$ cat src/rtl/reset_sequencer.sv
// Purpose: qualify reset release on external reset and PLL lock, then release cold and per-domain resets in order.
// Latency: cold release DEBOUNCE_CYCLES+1 edges after inputs go good, then one domain every STAGE_CYCLES; full reset asserts in 1 cycle.
// Backpressure: none on the sequence; software resets use a level req/ack 4-phase handshake per domain.
module reset_sequencer #(
    parameter int NUM_DOMAINS      = 3,
    parameter int DEBOUNCE_CYCLES  = 256,
    parameter int STAGE_CYCLES     = 16,
    parameter int SOFT_HOLD_CYCLES = 8
) (
    input  logic                   clk_ref,
    input  logic                   por,
    input  logic                   rst_ext_n,
    input  logic                   pll_locked,
    input  logic                   lock_loss_rst_en,
    input  logic [NUM_DOMAINS-1:0] soft_rst_req,
    output logic [NUM_DOMAINS-1:0] soft_rst_ack,
    output logic                   rst_cold_n,
    output logic [NUM_DOMAINS-1:0] rst_dom_n,
    output logic                   rst_done,
    output logic [1:0]             rst_cause,
    output logic                   lock_lost
);

    localparam int MAX_CNT = (DEBOUNCE_CYCLES > STAGE_CYCLES) ? DEBOUNCE_CYCLES : STAGE_CYCLES;
    localparam int CNT_W   = $clog2(MAX_CNT) + 1;
    localparam int HOLD_W  = $clog2(SOFT_HOLD_CYCLES) + 1;
    localparam int IDX_W   = (NUM_DOMAINS > 1) ? $clog2(NUM_DOMAINS) : 1;

    localparam logic [CNT_W-1:0]  DEB_LAST  = CNT_W'(DEBOUNCE_CYCLES - 1);
    localparam logic [CNT_W-1:0]  STG_LAST  = CNT_W'(STAGE_CYCLES - 1);
    localparam logic [HOLD_W-1:0] HOLD_LAST = HOLD_W'(SOFT_HOLD_CYCLES - 1);
    localparam logic [IDX_W-1:0]  IDX_LAST  = IDX_W'(NUM_DOMAINS - 1);

    localparam logic [2:0] ST_ASSERT   = 3'd0;
    localparam logic [2:0] ST_DEBOUNCE = 3'd1;
    localparam logic [2:0] ST_COLD     = 3'd2;
    localparam logic [2:0] ST_STAGE    = 3'd3;
    localparam logic [2:0] ST_COMPLETE = 3'd4;

    localparam logic [1:0] SS_IDLE = 2'd0;
    localparam logic [1:0] SS_HOLD = 2'd1;
    localparam logic [1:0] SS_ACK  = 2'd2;

    localparam logic [1:0] CAUSE_POR  = 2'b00;
    localparam logic [1:0] CAUSE_EXT  = 2'b01;
    localparam logic [1:0] CAUSE_LOCK = 2'b10;

    logic [2:0]             state;
    logic [CNT_W-1:0]       cnt;
    logic [IDX_W-1:0]       idx;
    logic [1:0]             soft_st  [NUM_DOMAINS];
    logic [HOLD_W-1:0]      hold_cnt [NUM_DOMAINS];

    logic                   in_run;
    logic                   ext_hit;
    logic                   lock_hit;
    logic                   full_rst;
    logic                   stage_done;
    logic [NUM_DOMAINS-1:0] stage_rel;

    // Decode full-reset events and which domain (if any) is released this cycle.
    always_comb begin
        in_run     = (state == ST_COLD) || (state == ST_STAGE) || (state == ST_COMPLETE);
        ext_hit    = in_run && !rst_ext_n;
        lock_hit   = in_run && !pll_locked;
        full_rst   = ext_hit || (lock_hit && lock_loss_rst_en);
        stage_done = (state == ST_STAGE) && (cnt == STG_LAST);
        stage_rel  = '0;
        for (int i = 0; i < NUM_DOMAINS; i++) begin
            if (stage_done && (idx == IDX_W'(i))) begin
                stage_rel[i] = 1'b1;
            end
        end
    end

    // Main sequencer: debounce, cold release, staged release, cause and lock-loss tracking.
    always_ff @(posedge clk_ref) begin
        if (por) begin
            state      <= ST_ASSERT;
            cnt        <= '0;
            idx        <= '0;
            rst_cold_n <= 1'b0;
            rst_done   <= 1'b0;
            rst_cause  <= CAUSE_POR;
            lock_lost  <= 1'b0;
        end else if (full_rst) begin
            // External reset outranks lock loss when both are seen together.
            state      <= ST_ASSERT;
            cnt        <= '0;
            idx        <= '0;
            rst_cold_n <= 1'b0;
            rst_done   <= 1'b0;
            rst_cause  <= ext_hit ? CAUSE_EXT : CAUSE_LOCK;
        end else begin
            // Lock dropped with re-sequencing disabled: flag it and keep running.
            if (lock_hit) begin
                lock_lost <= 1'b1;
            end
            case (state)
                ST_ASSERT: begin
                    rst_cold_n <= 1'b0;
                    rst_done   <= 1'b0;
                    cnt        <= '0;
                    if (rst_ext_n && pll_locked) begin
                        state <= ST_DEBOUNCE;
                    end
                end
                ST_DEBOUNCE: begin
                    // A glitch here restarts qualification without touching the cause.
                    if (!rst_ext_n || !pll_locked) begin
                        state <= ST_ASSERT;
                        cnt   <= '0;
                    end else if (cnt == DEB_LAST) begin
                        state <= ST_COLD;
                        cnt   <= '0;
                    end else begin
                        cnt <= cnt + CNT_W'(1);
                    end
                end
                ST_COLD: begin
                    rst_cold_n <= 1'b1;
                    idx        <= '0;
                    cnt        <= '0;
                    state      <= ST_STAGE;
                end
                ST_STAGE: begin
                    if (cnt == STG_LAST) begin
                        cnt <= '0;
                        if (idx == IDX_LAST) begin
                            state <= ST_COMPLETE;
                        end else begin
                            idx <= idx + IDX_W'(1);
                        end
                    end else begin
                        cnt <= cnt + CNT_W'(1);
                    end
                end
                ST_COMPLETE: begin
                    rst_done <= 1'b1;
                end
                default: begin
                    state <= ST_ASSERT;
                end
            endcase
        end
    end

    // Domain reset outputs: staged release plus independent per-domain software reset handshakes.
    always_ff @(posedge clk_ref) begin
        if (por || full_rst) begin
            rst_dom_n    <= '0;
            soft_rst_ack <= '0;
            for (int i = 0; i < NUM_DOMAINS; i++) begin
                soft_st[i]  <= SS_IDLE;
                hold_cnt[i] <= '0;
            end
        end else begin
            for (int i = 0; i < NUM_DOMAINS; i++) begin
                if (stage_rel[i]) begin
                    rst_dom_n[i] <= 1'b1;
                end
                case (soft_st[i])
                    SS_IDLE: begin
                        // Only a fully sequenced system accepts software resets.
                        if ((state == ST_COMPLETE) && soft_rst_req[i]) begin
                            rst_dom_n[i] <= 1'b0;
                            hold_cnt[i]  <= '0;
                            soft_st[i]   <= SS_HOLD;
                        end
                    end
                    SS_HOLD: begin
                        if (hold_cnt[i] == HOLD_LAST) begin
                            rst_dom_n[i]    <= 1'b1;
                            soft_rst_ack[i] <= 1'b1;
                            soft_st[i]      <= SS_ACK;
                        end else begin
                            hold_cnt[i] <= hold_cnt[i] + HOLD_W'(1);
                        end
                    end
                    SS_ACK: begin
                        if (!soft_rst_req[i]) begin
                            soft_rst_ack[i] <= 1'b0;
                            soft_st[i]      <= SS_IDLE;
                        end
                    end
                    default: begin
                        soft_st[i] <= SS_IDLE;
                    end
                endcase
            end
        end
    end

endmodule

$ cat config.mk
export PLATFORM = ihp-sg13g2
export DESIGN_NAME = reset_sequencer
export DESIGN_NICKNAME = d
export VERILOG_FILES = /design/src/rtl/reset_sequencer.sv
export SDC_FILE = /design/constraint.sdc
export NUM_CORES = 1
export LEC_CHECK = 0
export BUFFER_PORTS_ARGS = -buffer_cell sg13g2_buf_2
export CAP_MARGIN = 20
export CORE_UTILIZATION = 64
export DETAILED_ROUTE_END_ITERATION = 8
export PLACE_DENSITY = 0.87
export SETUP_SLACK_MARGIN = 0.02
export SYNTH_ARGS = -nofsm -noshare
export SYNTH_HDL_FRONTEND = slang
export SYNTH_SLANG_ARGS = --single-unit
$ cat constraint.sdc
create_clock -name clk_ref -period 3.2 [get_ports clk_ref]
set_clock_uncertainty 0.1 [all_clocks]
set_input_delay 0.48 -clock clk_ref [delete_from_list [all_inputs] [get_ports clk_ref]]
set_output_delay 0.48 -clock clk_ref [all_outputs]
set_load 0.01 [all_outputs]
$ cat ihp-sg13g2_excerpts/config.mk
# Excerpt of ihp-sg13g2/config.mk
# A value set with ?= is a default, which the design's own settings replace.
export DONT_USE_CELLS += \
sg13g2_lgcp_1 \
sg13g2_sighold \
sg13g2_slgcp_1 \
sg13g2_dfrbp_2
export CORE_MARGIN ?= 17.5
export PLACE_DENSITY ?= 0.65
export MIN_ROUTING_LAYER    ?= Metal2
export MAX_ROUTING_LAYER    ?= Metal5
$ cat ihp-sg13g2_excerpts/tech.lef
# Excerpt of ihp-sg13g2/lef/sg13g2_tech.lef
LAYER Metal1
  TYPE ROUTING ;
  DIRECTION HORIZONTAL ;
  PITCH 0.42 ;
  WIDTH 0.16 ;
END Metal1
LAYER Metal2
  TYPE ROUTING ;
  DIRECTION VERTICAL ;
  PITCH 0.48 ;
  WIDTH 0.20 ;
END Metal2
LAYER Metal3
  TYPE ROUTING ;
  DIRECTION HORIZONTAL ;
  PITCH 0.42 ;
  WIDTH 0.20 ;
END Metal3
LAYER Metal4
  TYPE ROUTING ;
  DIRECTION VERTICAL ;
  PITCH 0.48 ;
  WIDTH 0.20 ;
END Metal4
LAYER Metal5
  TYPE ROUTING ;
  DIRECTION HORIZONTAL ;
  PITCH 0.42 ;
  WIDTH 0.20 ;
END Metal5
# Excerpt of ihp-sg13g2/lef/sg13g2_stdcell.lef
SITE CoreSite
  CLASS CORE ;
  SIZE 0.48 BY 3.78 ;
END CoreSite
$ cat ihp-sg13g2_excerpts/setRC.tcl
# Excerpt of ihp-sg13g2/setRC.tcl
# kohm/um and pF/um, for estimates until the routed wires are extracted.
set_layer_rc -layer Metal2 -resistance 2.53519E-03 -capacitance 1.69121E-04
set_layer_rc -layer Metal3 -resistance 1.54329E-03 -capacitance 1.82832E-04
set_layer_rc -layer Metal4 -resistance 6.31424E-04 -capacitance 1.66454E-04
set_layer_rc -layer Metal5 -resistance 6.84051E-04 -capacitance 8.57431E-05
set_wire_rc -signal -resistance 2.07259E-03 -capacitance 1.73072E-04
set_wire_rc -clock -resistance 2.48603E-03 -capacitance 1.44812E-04
$ cat ihp-sg13g2_excerpts/cells.lib
/* Parts of the Liberty data used for synthesis and timing (excerpt, values as in the source).
   Cells: for some kinds of gate, the type with the most instances after synthesis of the first run.
   It also covers part of the worst setup path after layout of the first run. Some of that path's
   arcs have their delay table, with only the index points near the path's slews and loads. Where
   several tables fit an arc's edges, the slowest sets its delay; tables that set no delay on this
   path are left out. The other tables are samples, cut to their first index points. Everything else
   is left out. */
/* ihp-sg13g2/lib/sg13g2_stdcell_typ_1p20V_25C.lib */
library (sg13g2_stdcell_typ_1p20V_25C) {
  delay_model : table_lookup;
  capacitive_load_unit (1,pf);
  leakage_power_unit : "1pW";
  time_unit : "1ns";
  voltage_unit : "1V";
  nom_temperature : 25;
  nom_voltage : 1.2;
  operating_conditions (sg13g2_stdcell_typ_1p20V_25C) {
    process : 1;
    temperature : 25;
    voltage : 1.2;
  }
  lu_table_template (TIMING_DELAY_7x7ds1) {
    variable_1 : input_net_transition;
    variable_2 : total_output_net_capacitance;
  }
  power_lut_template (passive_POWER_7x1ds1) {
    variable_1 : input_transition_time;
  }
  cell (sg13g2_a21oi_1) {
    area : 9.072;
    cell_leakage_power : 114.477;
    pin (Y) {
      direction : "output";
      function : "!((A1*A2)+B1)";
      max_capacitance : 0.3;
    }
    pin (A1) {
      direction : "input";
      capacitance : 0.00301392;
      rise_capacitance : 0.00298592;
      fall_capacitance : 0.00304192;
    }
    pin (A2) {
      direction : "input";
      capacitance : 0.00304949;
      rise_capacitance : 0.00309582;
      fall_capacitance : 0.00300316;
    }
    pin (B1) {
      direction : "input";
      capacitance : 0.00287829;
      rise_capacitance : 0.0029488;
      fall_capacitance : 0.00280779;
    }
  }
  cell (sg13g2_a21oi_2) {
    area : 14.5152;
    pin (Y) {
      direction : "output";
      function : "!((A1*A2)+B1)";
      max_capacitance : 0.6;
      timing () {
        related_pin : "B1";
        timing_sense : negative_unate;
        timing_type : combinational;
        when : "(A1 * !A2)";
        cell_fall (TIMING_DELAY_7x7ds1) {
          index_1 ("0.0966, 0.174, 0.3294");
          index_2 ("0.001, 0.0468");
          values ( \
            "0.0394624, 0.119988", \
            "0.0497939, 0.154382", \
            "0.0622819, 0.205823" \
          );
        }
      }
    }
    pin (A1) {
      direction : "input";
      capacitance : 0.00581304;
      rise_capacitance : 0.00575811;
      fall_capacitance : 0.00586796;
    }
    pin (A2) {
      direction : "input";
      capacitance : 0.00608028;
      rise_capacitance : 0.00617136;
      fall_capacitance : 0.0059892;
    }
    pin (B1) {
      direction : "input";
      capacitance : 0.00564011;
      rise_capacitance : 0.00578165;
      fall_capacitance : 0.00549856;
    }
  }
  cell (sg13g2_buf_1) {
    area : 7.2576;
    pin (X) {
      direction : "output";
      function : "A";
      max_capacitance : 0.3;
      timing () {
        related_pin : "A";
        timing_sense : positive_unate;
        timing_type : combinational;
        cell_rise (TIMING_DELAY_7x7ds1) {
          index_1 ("0.0186, 0.0966, 0.174");
          index_2 ("0.0234, 0.039");
          values ( \
            "0.115315, 0.158891", \
            "0.149228, 0.192875", \
            "0.170779, 0.214343" \
          );
        }
      }
    }
    pin (A) {
      direction : "input";
      capacitance : 0.00226339;
      rise_capacitance : 0.00229273;
      fall_capacitance : 0.00223405;
    }
  }
  cell (sg13g2_dfrbpq_1) {
    area : 48.9888;
    cell_leakage_power : 510.516;
    pin (Q) {
      direction : "output";
      function : "IQ";
      max_capacitance : 0.3;
      timing () {
        related_pin : "CLK";
        timing_sense : non_unate;
        timing_type : rising_edge;
        cell_rise (TIMING_DELAY_7x7ds1) {
          index_1 ("0.0186, 0.0966, 0.174");
          index_2 ("0.001, 0.0234");
          values ( \
            "0.156312, 0.221556", \
            "0.193883, 0.259702", \
            "0.219552, 0.28525" \
          );
        }
      }
    }
    pin (CLK) {
      direction : "input";
      capacitance : 0.00276968;
      rise_capacitance : 0.00296935;
      fall_capacitance : 0.00253673;
      internal_power () {
        rise_power (passive_POWER_7x1ds1) {
          index_1 ("0.0186, 0.0966, 0.174");
          values ( \
            "0.0110468, 0.0106605, 0.0106869" \
          );
        }
      }
    }
    pin (D) {
      direction : "input";
      capacitance : 0.00141962;
      rise_capacitance : 0.00140953;
      fall_capacitance : 0.00142972;
    }
    pin (RESET_B) {
      direction : "input";
      capacitance : 0.00508666;
      rise_capacitance : 0.00509659;
      fall_capacitance : 0.00507838;
    }
    ff (IQ,IQN) {
      clear : "RESET_B'";
      clocked_on : "CLK";
      next_state : "D";
    }
  }
  cell (sg13g2_nor2b_1) {
    area : 9.072;
    pin (Y) {
      direction : "output";
      function : "!(A+!B_N)";
      max_capacitance : 0.3;
      timing () {
        related_pin : "B_N";
        timing_sense : positive_unate;
        timing_type : combinational;
        cell_rise (TIMING_DELAY_7x7ds1) {
          index_1 ("0.0186, 0.0966, 0.174");
          index_2 ("0.0234, 0.039");
          values ( \
            "0.203199, 0.292994", \
            "0.236985, 0.327056", \
            "0.258726, 0.348764" \
          );
        }
      }
    }
    pin (A) {
      direction : "input";
      capacitance : 0.00292348;
      rise_capacitance : 0.00299738;
      fall_capacitance : 0.00284958;
    }
    pin (B_N) {
      direction : "input";
      capacitance : 0.00226593;
      rise_capacitance : 0.00229613;
      fall_capacitance : 0.00223574;
    }
  }
  cell (sg13g2_nor3_1) {
    area : 9.072;
    cell_leakage_power : 95.0841;
    pin (Y) {
      direction : "output";
      function : "!(A+B+C)";
      max_capacitance : 0.3;
    }
    pin (A) {
      direction : "input";
      capacitance : 0.00301098;
      rise_capacitance : 0.00297013;
      fall_capacitance : 0.00305182;
    }
    pin (B) {
      direction : "input";
      capacitance : 0.00302226;
      rise_capacitance : 0.00301265;
      fall_capacitance : 0.00303188;
    }
    pin (C) {
      direction : "input";
      capacitance : 0.00289876;
      rise_capacitance : 0.00297618;
      fall_capacitance : 0.00282134;
    }
  }
}
After elaboration in Yosys (flattened, before gate mapping)
Memories as Yosys holds them, arrays and structs flattened.
Index checks and enable logic that the tools add are counted.
W data, S select, Z words.
{"block": "word_totals", "regBits": 25, "ramBits": 18, "inputBits": 8, "output_inout_bits": 11, "elab_cells": 224, "mem_count": 2}
{"block": "classes", "add_sub_neg": 5, "n_eq_ne": 28, "n_mux": 117, "n_bitwise": 20, "reduce_logical": 41}
{"memory": "hold_cnt", "depth": 3, "word_bits": 4, "rd": 3, "rd_ports_with_merged_regs": 0, "wr": 3, "line": "52", "text": "logic [HOLD_W-1:0] hold_cnt [NUM_DOMAINS];"}
{"memory": "soft_st", "depth": 3, "word_bits": 2, "rd": 3, "rd_ports_with_merged_regs": 0, "wr": 3, "line": "51", "text": "logic [1:0] soft_st [NUM_DOMAINS];"}
{"operator": "$mux W1", "count": 77}
{"operator": "$mux W2", "count": 15}
{"operator": "$mux W9", "count": 3}
{"operator": "$pmux W9 S3", "count": 1}
{"operator": "$mux W4", "count": 6}
{"operator": "$or A1 B1 Y1", "count": 18}
{"operator": "$ne A2 B2 Y1 const B", "count": 8}
{"operator": "$pmux W1 S2", "count": 8}
{"operator": "$mux W3", "count": 5}
{"operator": "$pmux W3 S5", "count": 1}
{"operator": "$add A4 B1 Y4 const B", "count": 3}
{"operator": "$eq A4 B3 Y1 const B", "count": 3}
{"operator": "$reduce_and A3 Y1", "count": 4}
{"operator": "$reduce_bool A2 Y1", "count": 6}
{"operator": "$logic_and A1 B1 Y1", "count": 11}
{"operator": "$add A9 B1 Y9 const B", "count": 1}
{"operator": "$eq A9 B4 Y1 const B", "count": 1}
{"operator": "$eq A9 B8 Y1 const B", "count": 1}
{"operator": "$reduce_or A3 Y1", "count": 3}
{"operator": "$eq A2 B1 Y1 const B", "count": 4}
{"operator": "$eq A2 B2 Y1 const B", "count": 4}
{"operator": "$logic_not A2 Y1", "count": 4}
{"operator": "$eq A3 B2 Y1 const B", "count": 2}
{"operator": "$logic_or A1 B1 Y1", "count": 5}
{"operator": "other kinds (13)", "count": 17}

Longest topological paths before layout
Gate-level depths: netlist of the first run.
{"block": "logic_depth", "depth_word": 13, "ltp_mapped": 7}

Worst setup path before layout of the first run
OpenSTA, ideal clock, no wires.
{"block": "synth_timing", "path_type": "input port to flip-flop", "start": "input port rst_ext_n", "end": "register cnt[1]", "setup_time_ps": 132, "arrival_time_ps": 976, "t_required_ps": 2968, "path_slack_ps": 1992, "path_stages": 4, "path_buffers": 0, "cell_sequence": "inv_1 -> o21ai_1 -> a21oi_1 -> nor3_1"}
{"block": "synth_between", "elab_chain_len": 4}
{"element": "start: declaration", "line": "12", "text": "input logic rst_ext_n,"}
{"element": "$logic_not A1 Y1 (*)", "line": "64, 110"}
{"element": "$logic_or A1 B1 Y1 or $logic_and A1 B1 Y1 (tied branches)", "line": "110, 64"}
{"element": "$mux W9 or $logic_or A1 B1 Y1 (tied branches)", "line": "110, 66"}
{"element": "$pmux W9 S3 or $reduce_or A2 Y1 (tied branches)"}
{"element": "end signal: assignment", "line": "117", "text": "cnt <= cnt + CNT_W'(1);"}
{"element": "end signal: assignment", "line": "135", "text": "cnt <= cnt + CNT_W'(1);"}
{"element": "end: declaration", "line": "49", "text": "logic [CNT_W-1:0] cnt;"}
Mark *: on every way between the ends. The rest lies on a longest branch, timed or not.
A chain may end at the register's enable or synchronous reset.

Use of the excerpt's cells after synthesis of the first run
{"cell_type": "dfrbpq_1", "count": 43, "total_area_um2": 2106.5}
{"cell_type": "a21oi_1", "count": 29, "total_area_um2": 263.1}
{"cell_type": "nor3_1", "count": 23, "total_area_um2": 208.7}
{"cell_type": "nor2b_1", "count": 10, "total_area_um2": 90.7}
{"cell_type": "buf_1", "count": 3, "total_area_um2": 21.8}
{"cell_type": "a21oi_2", "count": 2, "total_area_um2": 29.0}
{"cell_type": "other types (25)", "count": 152, "total_area_um2": 1520.3}
{"cell_type": "total", "count": 262, "total_area_um2": 4240.1}

Slew, load and delay along the final worst setup path of the first run
With extracted wires. A load is pins plus wire; the timer also models wire resistance, so a delay can differ from the table's value at that load.
{"block": "layout_path_start", "path_type": "flip-flop to flip-flop", "launch_clock_arrival_ns": 0.2308}
{"cell_type": "dfrbpq_1", "arc": "CLK to Q", "edge_in_out": "rise to rise", "wire_delay_in_ns": 0.0000, "input_slew_ns": 0.0471, "load_cap_pF": 0.0131, "arc_delay_ns": 0.2054, "t_out_ns": 0.4362}
{"cell_type": "buf_1", "arc": "A to X", "edge_in_out": "rise to rise", "wire_delay_in_ns": 0.0001, "input_slew_ns": 0.0619, "load_cap_pF": 0.0342, "arc_delay_ns": 0.1641, "t_out_ns": 0.6004}
{"cell_type": "nor2b_1", "arc": "B_N to Y", "edge_in_out": "rise to rise", "wire_delay_in_ns": 0.0004, "input_slew_ns": 0.1449, "load_cap_pF": 0.0284, "arc_delay_ns": 0.2792, "t_out_ns": 0.8800}
{"cell_type": "a21oi_2", "arc": "B1 to Y", "edge_in_out": "rise to fall", "wire_delay_in_ns": 0.0003, "input_slew_ns": 0.2476, "load_cap_pF": 0.0207, "arc_delay_ns": 0.1086, "t_out_ns": 0.9890}
{"cell_type": "a21oi_2", "arc": "A2 to Y", "edge_in_out": "fall to rise", "wire_delay_in_ns": 0.0003, "input_slew_ns": 0.0984, "load_cap_pF": 0.0180, "arc_delay_ns": 0.1310, "t_out_ns": 1.1203}
{"cell_type": "buf_1", "arc": "A to X", "edge_in_out": "rise to rise", "wire_delay_in_ns": 0.0001, "input_slew_ns": 0.1016, "load_cap_pF": 0.0385, "arc_delay_ns": 0.1926, "t_out_ns": 1.3130}
{"cell_type": "buf_1", "arc": "A to X", "edge_in_out": "rise to rise", "wire_delay_in_ns": 0.0007, "input_slew_ns": 0.1623, "load_cap_pF": 0.0328, "arc_delay_ns": 0.1935, "t_out_ns": 1.5072}
{"cell_type": "nor3_1", "arc": "A to Y", "edge_in_out": "rise to fall", "wire_delay_in_ns": 0.0004, "input_slew_ns": 0.1396, "load_cap_pF": 0.0021, "arc_delay_ns": 0.0731, "t_out_ns": 1.5807}
{"block": "layout_path_end", "arrival_time_ns": 1.5807, "t_required_ns": 3.2076, "path_slack_ns": 1.6269}

==> summary.txt, run 1 <==
Status
  – Status: completed

Routing
  – Drt pass-1 iters: 4
  – Average wire per standard cell: 21.0 um
  – Total length of routed wires: 7.09 mm
  – Number of vias per cell after detailed routing: 6.12
  – Number of nets still failing antenna checks after routing: 0
  – Initial DRC count: 123
  – Metal4 Routed Length: 207 um
  – Via total after detailed routing: 2067
  – Metal3 layer wire length in the routed design: between 2 and 3 mm
  – Metal2 Wirelength: 3.99 mm
  – DRC Markers: 0

STA
  – Max-fanout violation count: 0
  – Hold Fails Final Rpt: 0
  – Fin Hold WS: 0.200 ns
  – Period Utilization, post-route: 0.492
  – Highest attainable clock frequency: between 600 and 700 MHz
  – Worst slew margin: 0.852
  – Number of pins with negative max-slew slack in the final report: 0
  – Post-layout minimum cycle time: 1.57 ns
  – Final TNS setup: 0 ns
  – Final setup violating endpoints: 0
  – RSZ-0062 raised after global routing: no
  – Slew at the pin closest to its max-slew limit: 0.372 ns

Logic synthesis
  – Count of different cell masters after synthesis: 31
  – Most frequently used flop master after synthesis: dfrbpq_1
  – Sequential fraction of the synthesis area: 0.497
  – Top cells by count, synth: dfrbpq_1 (43), a21oi_1 (29), nor3_1 (23)
  – FF+latch count, synth: 43
  – Cell type with the highest aggregate area in the netlist: dfrbpq_1
  – Dominant cell by count in the synthesized netlist: dfrbpq_1
  – Area share of the largest cell type after synthesis: 0.497
  – Gate count after technology mapping: 262
  – Mapped Area: 4240 um^2
  – Mean instance size in the synthesized netlist: 16.2 um^2
  – Warning count from the yosys run: 1
  – Largest cells by area after synthesis: dfrbpq_1 (50%), a21oi_1 (6.2%), nor3_1 (4.9%), o21ai_1 (4.3%), a221oi_1 (3.1%)

Global route
  – Global-route wire length before repair: approximately 12 mm
  – GRT Total Usage: 0.0772
  – Number of antenna violations at the first check in global routing: 0
  – Overall overflow remaining after global route: 0
  – Via count of the first global-routing pass: 1996
  – Largest net degree at the start of global routing: 9

Power
  – Net Switching: ~0.15 mW
  – Max VDD drop: 3.84 mV
  – Leakage: 119 nW
  – Switch share: 0.148
  – Total internal power: approximately 0.84 mW
  – Pwr Total: 0.990 mW
  – Proportion of power drawn by the clock network: 0.230
  – Sequential share of power: 0.735
  – Power Density: 206 nW/um^2
  – Logic gate share of total power: 0.034

Floorplan
  – Num rows: 21
  – Starting utilization of the core area: 0.658
  – Die W: 116 um
  – Tap cell count: 0
  – Core area: roughly 6400 um^2
  – Total die area: roughly 14000 um^2
  – Count of pins on the block boundary: 19
  – Height of the die: around 120 um

Setup path
  – Critical Path Fanout Max: 8
  – End point of the critical path: hold_cnt[2][1]
  – Critical path arrival: 1.58 ns
  – Endpoint of the worst-slack reg-to-reg timing path: hold_cnt[2][1]
  – Depth of the most critical reg-to-reg path: 7
  – Endpoint kind of the worst setup timing path: flip-flop
  – Worst path required time: roughly 3.2 ns
  – Critical path class: reg2reg
  – Register-to-register path setup slack: roughly 1.6 ns
  – Startpoint of the worst setup timing path: state[1]
  – Startpoint class of the critical path: flip-flop
  – Source of the worst register-to-register timing path: state[1]

Layout
  – Share of cells above drive strength 1: 0.0947
  – Total inserted antenna cells: 0
  – Area added between synthesis and finish: 13.6%
  – Post-layout instance area: 4820 um^2
  – Count of nets after finishing: between 300 and 400
  – Fill count: 307

CTS
  – Inserted Clock Buffers: 9
  – CTS tree: built
  – Clock Tree Buf Depth: 2
  – Root buffer selected by CTS: buf_4
  – Worst-Skew Late Latency: between 0.2 and 0.25 ns
  – Number of cells upsized or downsized after cts: 0
  – CTS H-Tree Depth: 3
  – CTS hold repair buffers: 0
  – Clock-pin slew on the worst setup and hold paths: 0.05 ns
  – Clock sink count: between 40 and 50
  – Post-CTS Repair Setup Buffers: 0

Worst hold path
  – Worst min-delay path category: reg2reg
  – Number of stages on the worst hold path: 2

Placed design
  – Quantity of I/O buffers inserted on ports: 18
  – Placement Cell Area: 4660 um^2
  – Half-perimeter wire length after detailed placement: ~5.3 mm
  – Weighted congestion reported at the end of routability-driven placement: 0.493

Run
  – Max-cap viol count: 0
sequential cells by signal, indices dropped and copies added, names as in the netlist:
register and count:
state 3, rst_done 1, soft_rst_ack 3, rst_cold_n 1, cnt 9, idx 2
rst_cause 2, lock_lost 1, soft_st 6, rst_dom_n 3, hold_cnt 12
cells by family (layout without fill, tap and decap cells):
kind of cell              count (synthesis)  count (layout)  share of synthesized area
buffers and inverters                    27              61                     0.0539
other                                     1              43                    0.00171
muxes                                     1               1                    0.00428
AOI/OAI and AO/OA                        66              66                      0.159
DFF                                      43              43                      0.497
xor gates and xnor gates                  9               9                     0.0308
and+or+nand+nor                         115             115                      0.254
through the flow:
step | util | instances | worst slack, ns
3_3_place_gp | 0.723 | 324 | 1.64
3_5_place_dp | 0.723 | 324 | 1.60
2_1_floorplan | - | 304 | 1.99
5_1_grt | 0.748 | 338 | 1.49
4_1_cts | 0.748 | 338 | 1.64
6_report | 0.748 | 338 | 1.63
cell type report:
| class | instances | area, um^2 | area share |
|---|---|---|---|
| timing repair buffer | 29 | 243 | 0.0505 |
| multi-input combinational | 191 | 1900 | 0.394 |
| tie | 43 | 312 | 0.0648 |
| sequential | 43 | 2110 | 0.437 |
| clock inverter | 5 | 27.2 | 0.00565 |
| clock buffer | 9 | 131 | 0.0271 |
| inverter | 18 | 98.0 | 0.0203 |
routing by layer:
layer   vias up  part of all wire  global-route usage
Metal3       53              0.41               0.105
Metal5        -           0.00056                   0
Metal4        2             0.029            0.000351
Metal1     1081                 -                   -
Metal2      931              0.56               0.219
worst max-delay path: stages, from the launching register on:
cell and delay [ns]:
dfrbpq_1 0.21, buf_1 0.16, nor2b_1 0.28, a21oi_2 0.11, a21oi_2 0.13, buf_1 0.19, buf_1 0.19, nor3_1 0.07
placed cells by master, fill, tap and decap left out, types with 2 or more instances in the layout:
| cell | netlist | routed |
|---|---|---|
| nor4_1 | 7 | 7 |
| nand2b_1 | 12 | 12 |
| and2_1 | 4 | 4 |
| nand4_1 | 6 | 6 |
| a21o_1 | 2 | 2 |
| a21oi_2 | 2 | 2 |
| xnor2_1 | 7 | 7 |
| nor3_1 | 23 | 23 |
| nand2_1 | 16 | 16 |
| nand3b_1 | 3 | 3 |
| nand3_1 | 14 | 14 |
| buf_4 | 2 | 9 |
| buf_2 | 1 | 18 |
| inv_1 | 18 | 23 |
| xor2_1 | 2 | 2 |
| buf_1 | 3 | 11 |
| dfrbpq_1 | 43 | 43 |
| tiehi | 1 | 43 |
| nor4_2 | 2 | 2 |
| a21oi_1 | 29 | 29 |
| a22oi_1 | 4 | 4 |
| nor2b_1 | 10 | 10 |
| a221oi_1 | 9 | 9 |
| or4_1 | 3 | 3 |
| o21ai_1 | 20 | 20 |
| nor2_1 | 12 | 12 |
how the worst min path moves through the flow:
stage                               from              to
after global routing      hold_cnt[2][3]  hold_cnt[2][3]
after detailed placement  hold_cnt[2][3]  hold_cnt[2][3]
final                     hold_cnt[2][3]  hold_cnt[2][3]
after global placement    hold_cnt[2][3]  hold_cnt[2][3]
after floorplan           hold_cnt[2][3]  hold_cnt[2][3]
after CTS                 hold_cnt[2][3]  hold_cnt[2][3]
power by group through the flow:
stage          Combinational (mW)  Clock (mW)  Sequential (mW)
2_1_floorplan              0.0260           0            0.737
3_3_place_gp               0.0316           0            0.737
3_5_place_dp               0.0319           0            0.737
4_1_cts                    0.0322       0.234            0.728
5_1_grt                    0.0384       0.257            0.727
6_report                   0.0337       0.228            0.728
No activity file was read; power rests on OpenSTA's default activity.
==> run 2, diff against run 1 <==
--- a/config.mk
+++ b/config.mk
@@ -7,9 +7,9 @@
 export LEC_CHECK = 0
 export BUFFER_PORTS_ARGS = -buffer_cell sg13g2_buf_2
 export CAP_MARGIN = 20
-export CORE_UTILIZATION = 64
+export CORE_UTILIZATION = 59
 export DETAILED_ROUTE_END_ITERATION = 8
-export PLACE_DENSITY = 0.87
+export PLACE_DENSITY = 0.81
 export SETUP_SLACK_MARGIN = 0.02
 export SYNTH_ARGS = -nofsm -noshare
 export SYNTH_HDL_FRONTEND = slang
==> constraint.sdc (replaced) <==
create_clock -name clk_ref -period 1.5 [get_ports clk_ref]
set_clock_uncertainty 0.1 [all_clocks]
set_input_delay 0.225 -clock clk_ref [delete_from_list [all_inputs] [get_ports clk_ref]]
set_output_delay 0.225 -clock clk_ref [all_outputs]
set_load 0.01 [all_outputs]
==> summary.txt, run 2 (same netlist as run 1, synthesis figures left out) <==
Layout
  – Leading cell types in the layout, fill and taps excluded: dfrbpq_1 (43), tiehi (43), a21oi_1 (29)
  – Area added between synthesis and finish: 13.9%
  – Share of cells above drive strength 1: 0.0941 (-0.000557)
  – Total area of multi-input combinational cells: 1900 um^2 (unchanged)
  – Count of nets after finishing: 345 (+0.58%)
  – Largest registers ranked by flip-flop count: hold_cnt: 12 flops, cnt: 9 flops, soft_st: 6 flops
  – Max reg flops: 12 (unchanged)
  – Utilization after layout: 0.688 (-0.0603)
  – Sequential cell area: 2110 um^2 (unchanged)
  – Post-layout instance area: 4830 um^2 (+0.30%)
  – Largest reg by FF count: hold_cnt
  – Final cell count without fillers: 340 (+0.59%)
  – Total inserted antenna cells: 0 (unchanged)
  – Fill count: 371 (+21%)

Floorplan
  – Count of pins on the block boundary: 19 (unchanged)
  – Core area: 7030 um^2 (+9.1%)
  – Starting utilization of the core area: 0.604 (-0.0549)
  – Height of the die: 120 um (+2.9%)
  – Tap cell count: 0 (unchanged)
  – Total die area: 14300 um^2 (+5.9%)
  – Num rows: 22 (+4.8%)
  – Die W: 120 um (+2.9%)

CTS
  – Number of cells upsized or downsized after cts: 0 (unchanged)
  – Clock-pin slew on the worst setup and hold paths: 0.05 ns (about the same)
  – CTS H-Tree Depth: 3 (unchanged)
  – Worst-Skew Late Latency: 0.23 ns (about the same)
  – Post-CTS Repair Setup Buffers: 0 (unchanged)
  – Clock sink count: 43 (unchanged)
  – CTS tree: built
  – CTS hold repair buffers: 0 (unchanged)
  – Clock Tree Buf Depth: 2 (unchanged)
  – Root buffer selected by CTS: buf_4
  – Inserted Clock Buffers: 9 (unchanged)

Setup path
  – Worst path required time: 1.48 ns (-1.73 ns)
  – Endpoint kind of the worst setup timing path: flip-flop
  – Startpoint class of the critical path: flip-flop
  – Depth of the most critical reg-to-reg path: 5 (-2)
  – Critical path arrival: 1.30 ns (-0.28 ns)
  – Critical path class: reg2reg
  – Critical Path Fanout Max: 7 (-1)

Routing
  – Total length of routed wires: 6.93 mm (-2.1%)
  – Average wire per standard cell: 20.4 um (-2.7%)
  – Initial DRC count: 125 (+1.6%)
  – DRC Markers: 0 (unchanged)
  – Number of vias per cell after detailed routing: 6.00 (-1.9%)
  – Via total after detailed routing: 2040 (-1.3%)
  – Drt pass-1 iters: 4 (unchanged)
  – Number of nets still failing antenna checks after routing: 0 (unchanged)

Global route
  – Via count of the first global-routing pass: 2064 (+3.4%)
  – GRT Total Usage: 0.0732 (-0.00407)
  – Largest net degree at the start of global routing: 9 (unchanged)
  – Number of antenna violations at the first check in global routing: 0 (unchanged)
  – Overall overflow remaining after global route: 0 (unchanged)
  – Global-route wire length before repair: 11.9 mm (-0.72%)

STA
  – Max-fanout violation count: 0 (unchanged)
  – Fin Hold WS: 0.0684 ns (-0.131 ns)
  – Highest attainable clock frequency: 760 MHz (+20%)
  – Final setup violating endpoints: 0 (unchanged)
  – Setup slack of the critical path after layout: 0.185 ns (-1.44 ns)
  – Hold Fails Final Rpt: 0 (unchanged)
  – Post-layout minimum cycle time: 1.32 ns (-0.258 ns)
  – Period Utilization, post-route: 0.877 (+0.385)
  – Slew at the pin closest to its max-slew limit: 0.307 ns (-0.0647 ns)
  – Worst slew margin: 0.877 (+0.0258)
  – RSZ-0062 raised after global routing: no
  – Number of pins with negative max-slew slack in the final report: 0 (unchanged)
  – Final TNS setup: 0 ns (unchanged)

Power
  – Pwr Total: 2.11 mW (+110%)
  – Proportion of power drawn by the clock network: 0.230 (about the same)
  – Max VDD drop: 4.52 mV (+17%)
  – Logic gate share of total power: 0.033 (about the same)
  – Power Density: 436 nW/um^2 (+110%)
  – Total internal power: 1.80 mW (+110%)
  – Leakage: 151 nW (+26%)
  – Sequential share of power: 0.737 (+0.002)
  – Switch share: 0.147 (-0.00118)
  – Net Switching: 0.310 mW (+110%)

Placed design
  – Worst slack at placement: 0.230 ns (-1.36 ns)
  – Weighted congestion reported at the end of routability-driven placement: 0.456 (-7.6%)
  – Half-perimeter wire length after detailed placement: 5.31 mm (-0.19%)
  – Quantity of I/O buffers inserted on ports: 18 (unchanged)
  – Placement Cell Area: 4670 um^2 (+0.31%)
  – Number of placed cells counting well taps: 326 (+0.62%)

Status
  – Status: completed

Run
  – Max-cap viol count: 0 (unchanged)

Worst hold path
  – Worst min-delay path category: in2reg
  – Number of stages on the worst hold path: 2 (unchanged)
run 2: path summary, 6_finish.rpt:
check	from	endpoint	slack, ns
worst max-delay path	state[0]	cnt[8]	0.18
worst min-delay path	por	lock_lost	0.07
worst max register to register	state[0]	cnt[8]	0.18
worst min register to register	lock_lost	lock_lost	0.19
run 2: power by group through the flow:
stage	sequential, mW	clock, mW	combinational [mW]
2_1_floorplan	1.57	0	0.0555
3_3_place_gp	1.57	0	0.0671
3_5_place_dp	1.57	0	0.0669
4_1_cts	1.55	0.500	0.0671
5_1_grt	1.55	0.547	0.0805
6_report	1.55	0.485	0.0700
run 2: layer usage:
layer	GRT usage	routed length, um	up-vias
Metal1	-	-	1081
Metal2	0.194	3850	912
Metal3	0.109	2890	47
Metal4	0	193	0
Metal5	0	0	-
run 2: area by class of cell:
type                    count  area share
clock buffers               9      0.0270
clock inverters             5     0.00563
inverters                  18      0.0203
multi-input cells         191       0.393
flip-flops and latches     43       0.436
tie cells                  43      0.0646
repair buffers             31      0.0533
run 2: worst max-delay path: stages (launching register included):
cell,delay [ns]
dfrbpq_1,0.26
buf_1,0.17
inv_1,0.14
nor3_1,0.21
a221oi_1,0.13
a221oi_1,0.16
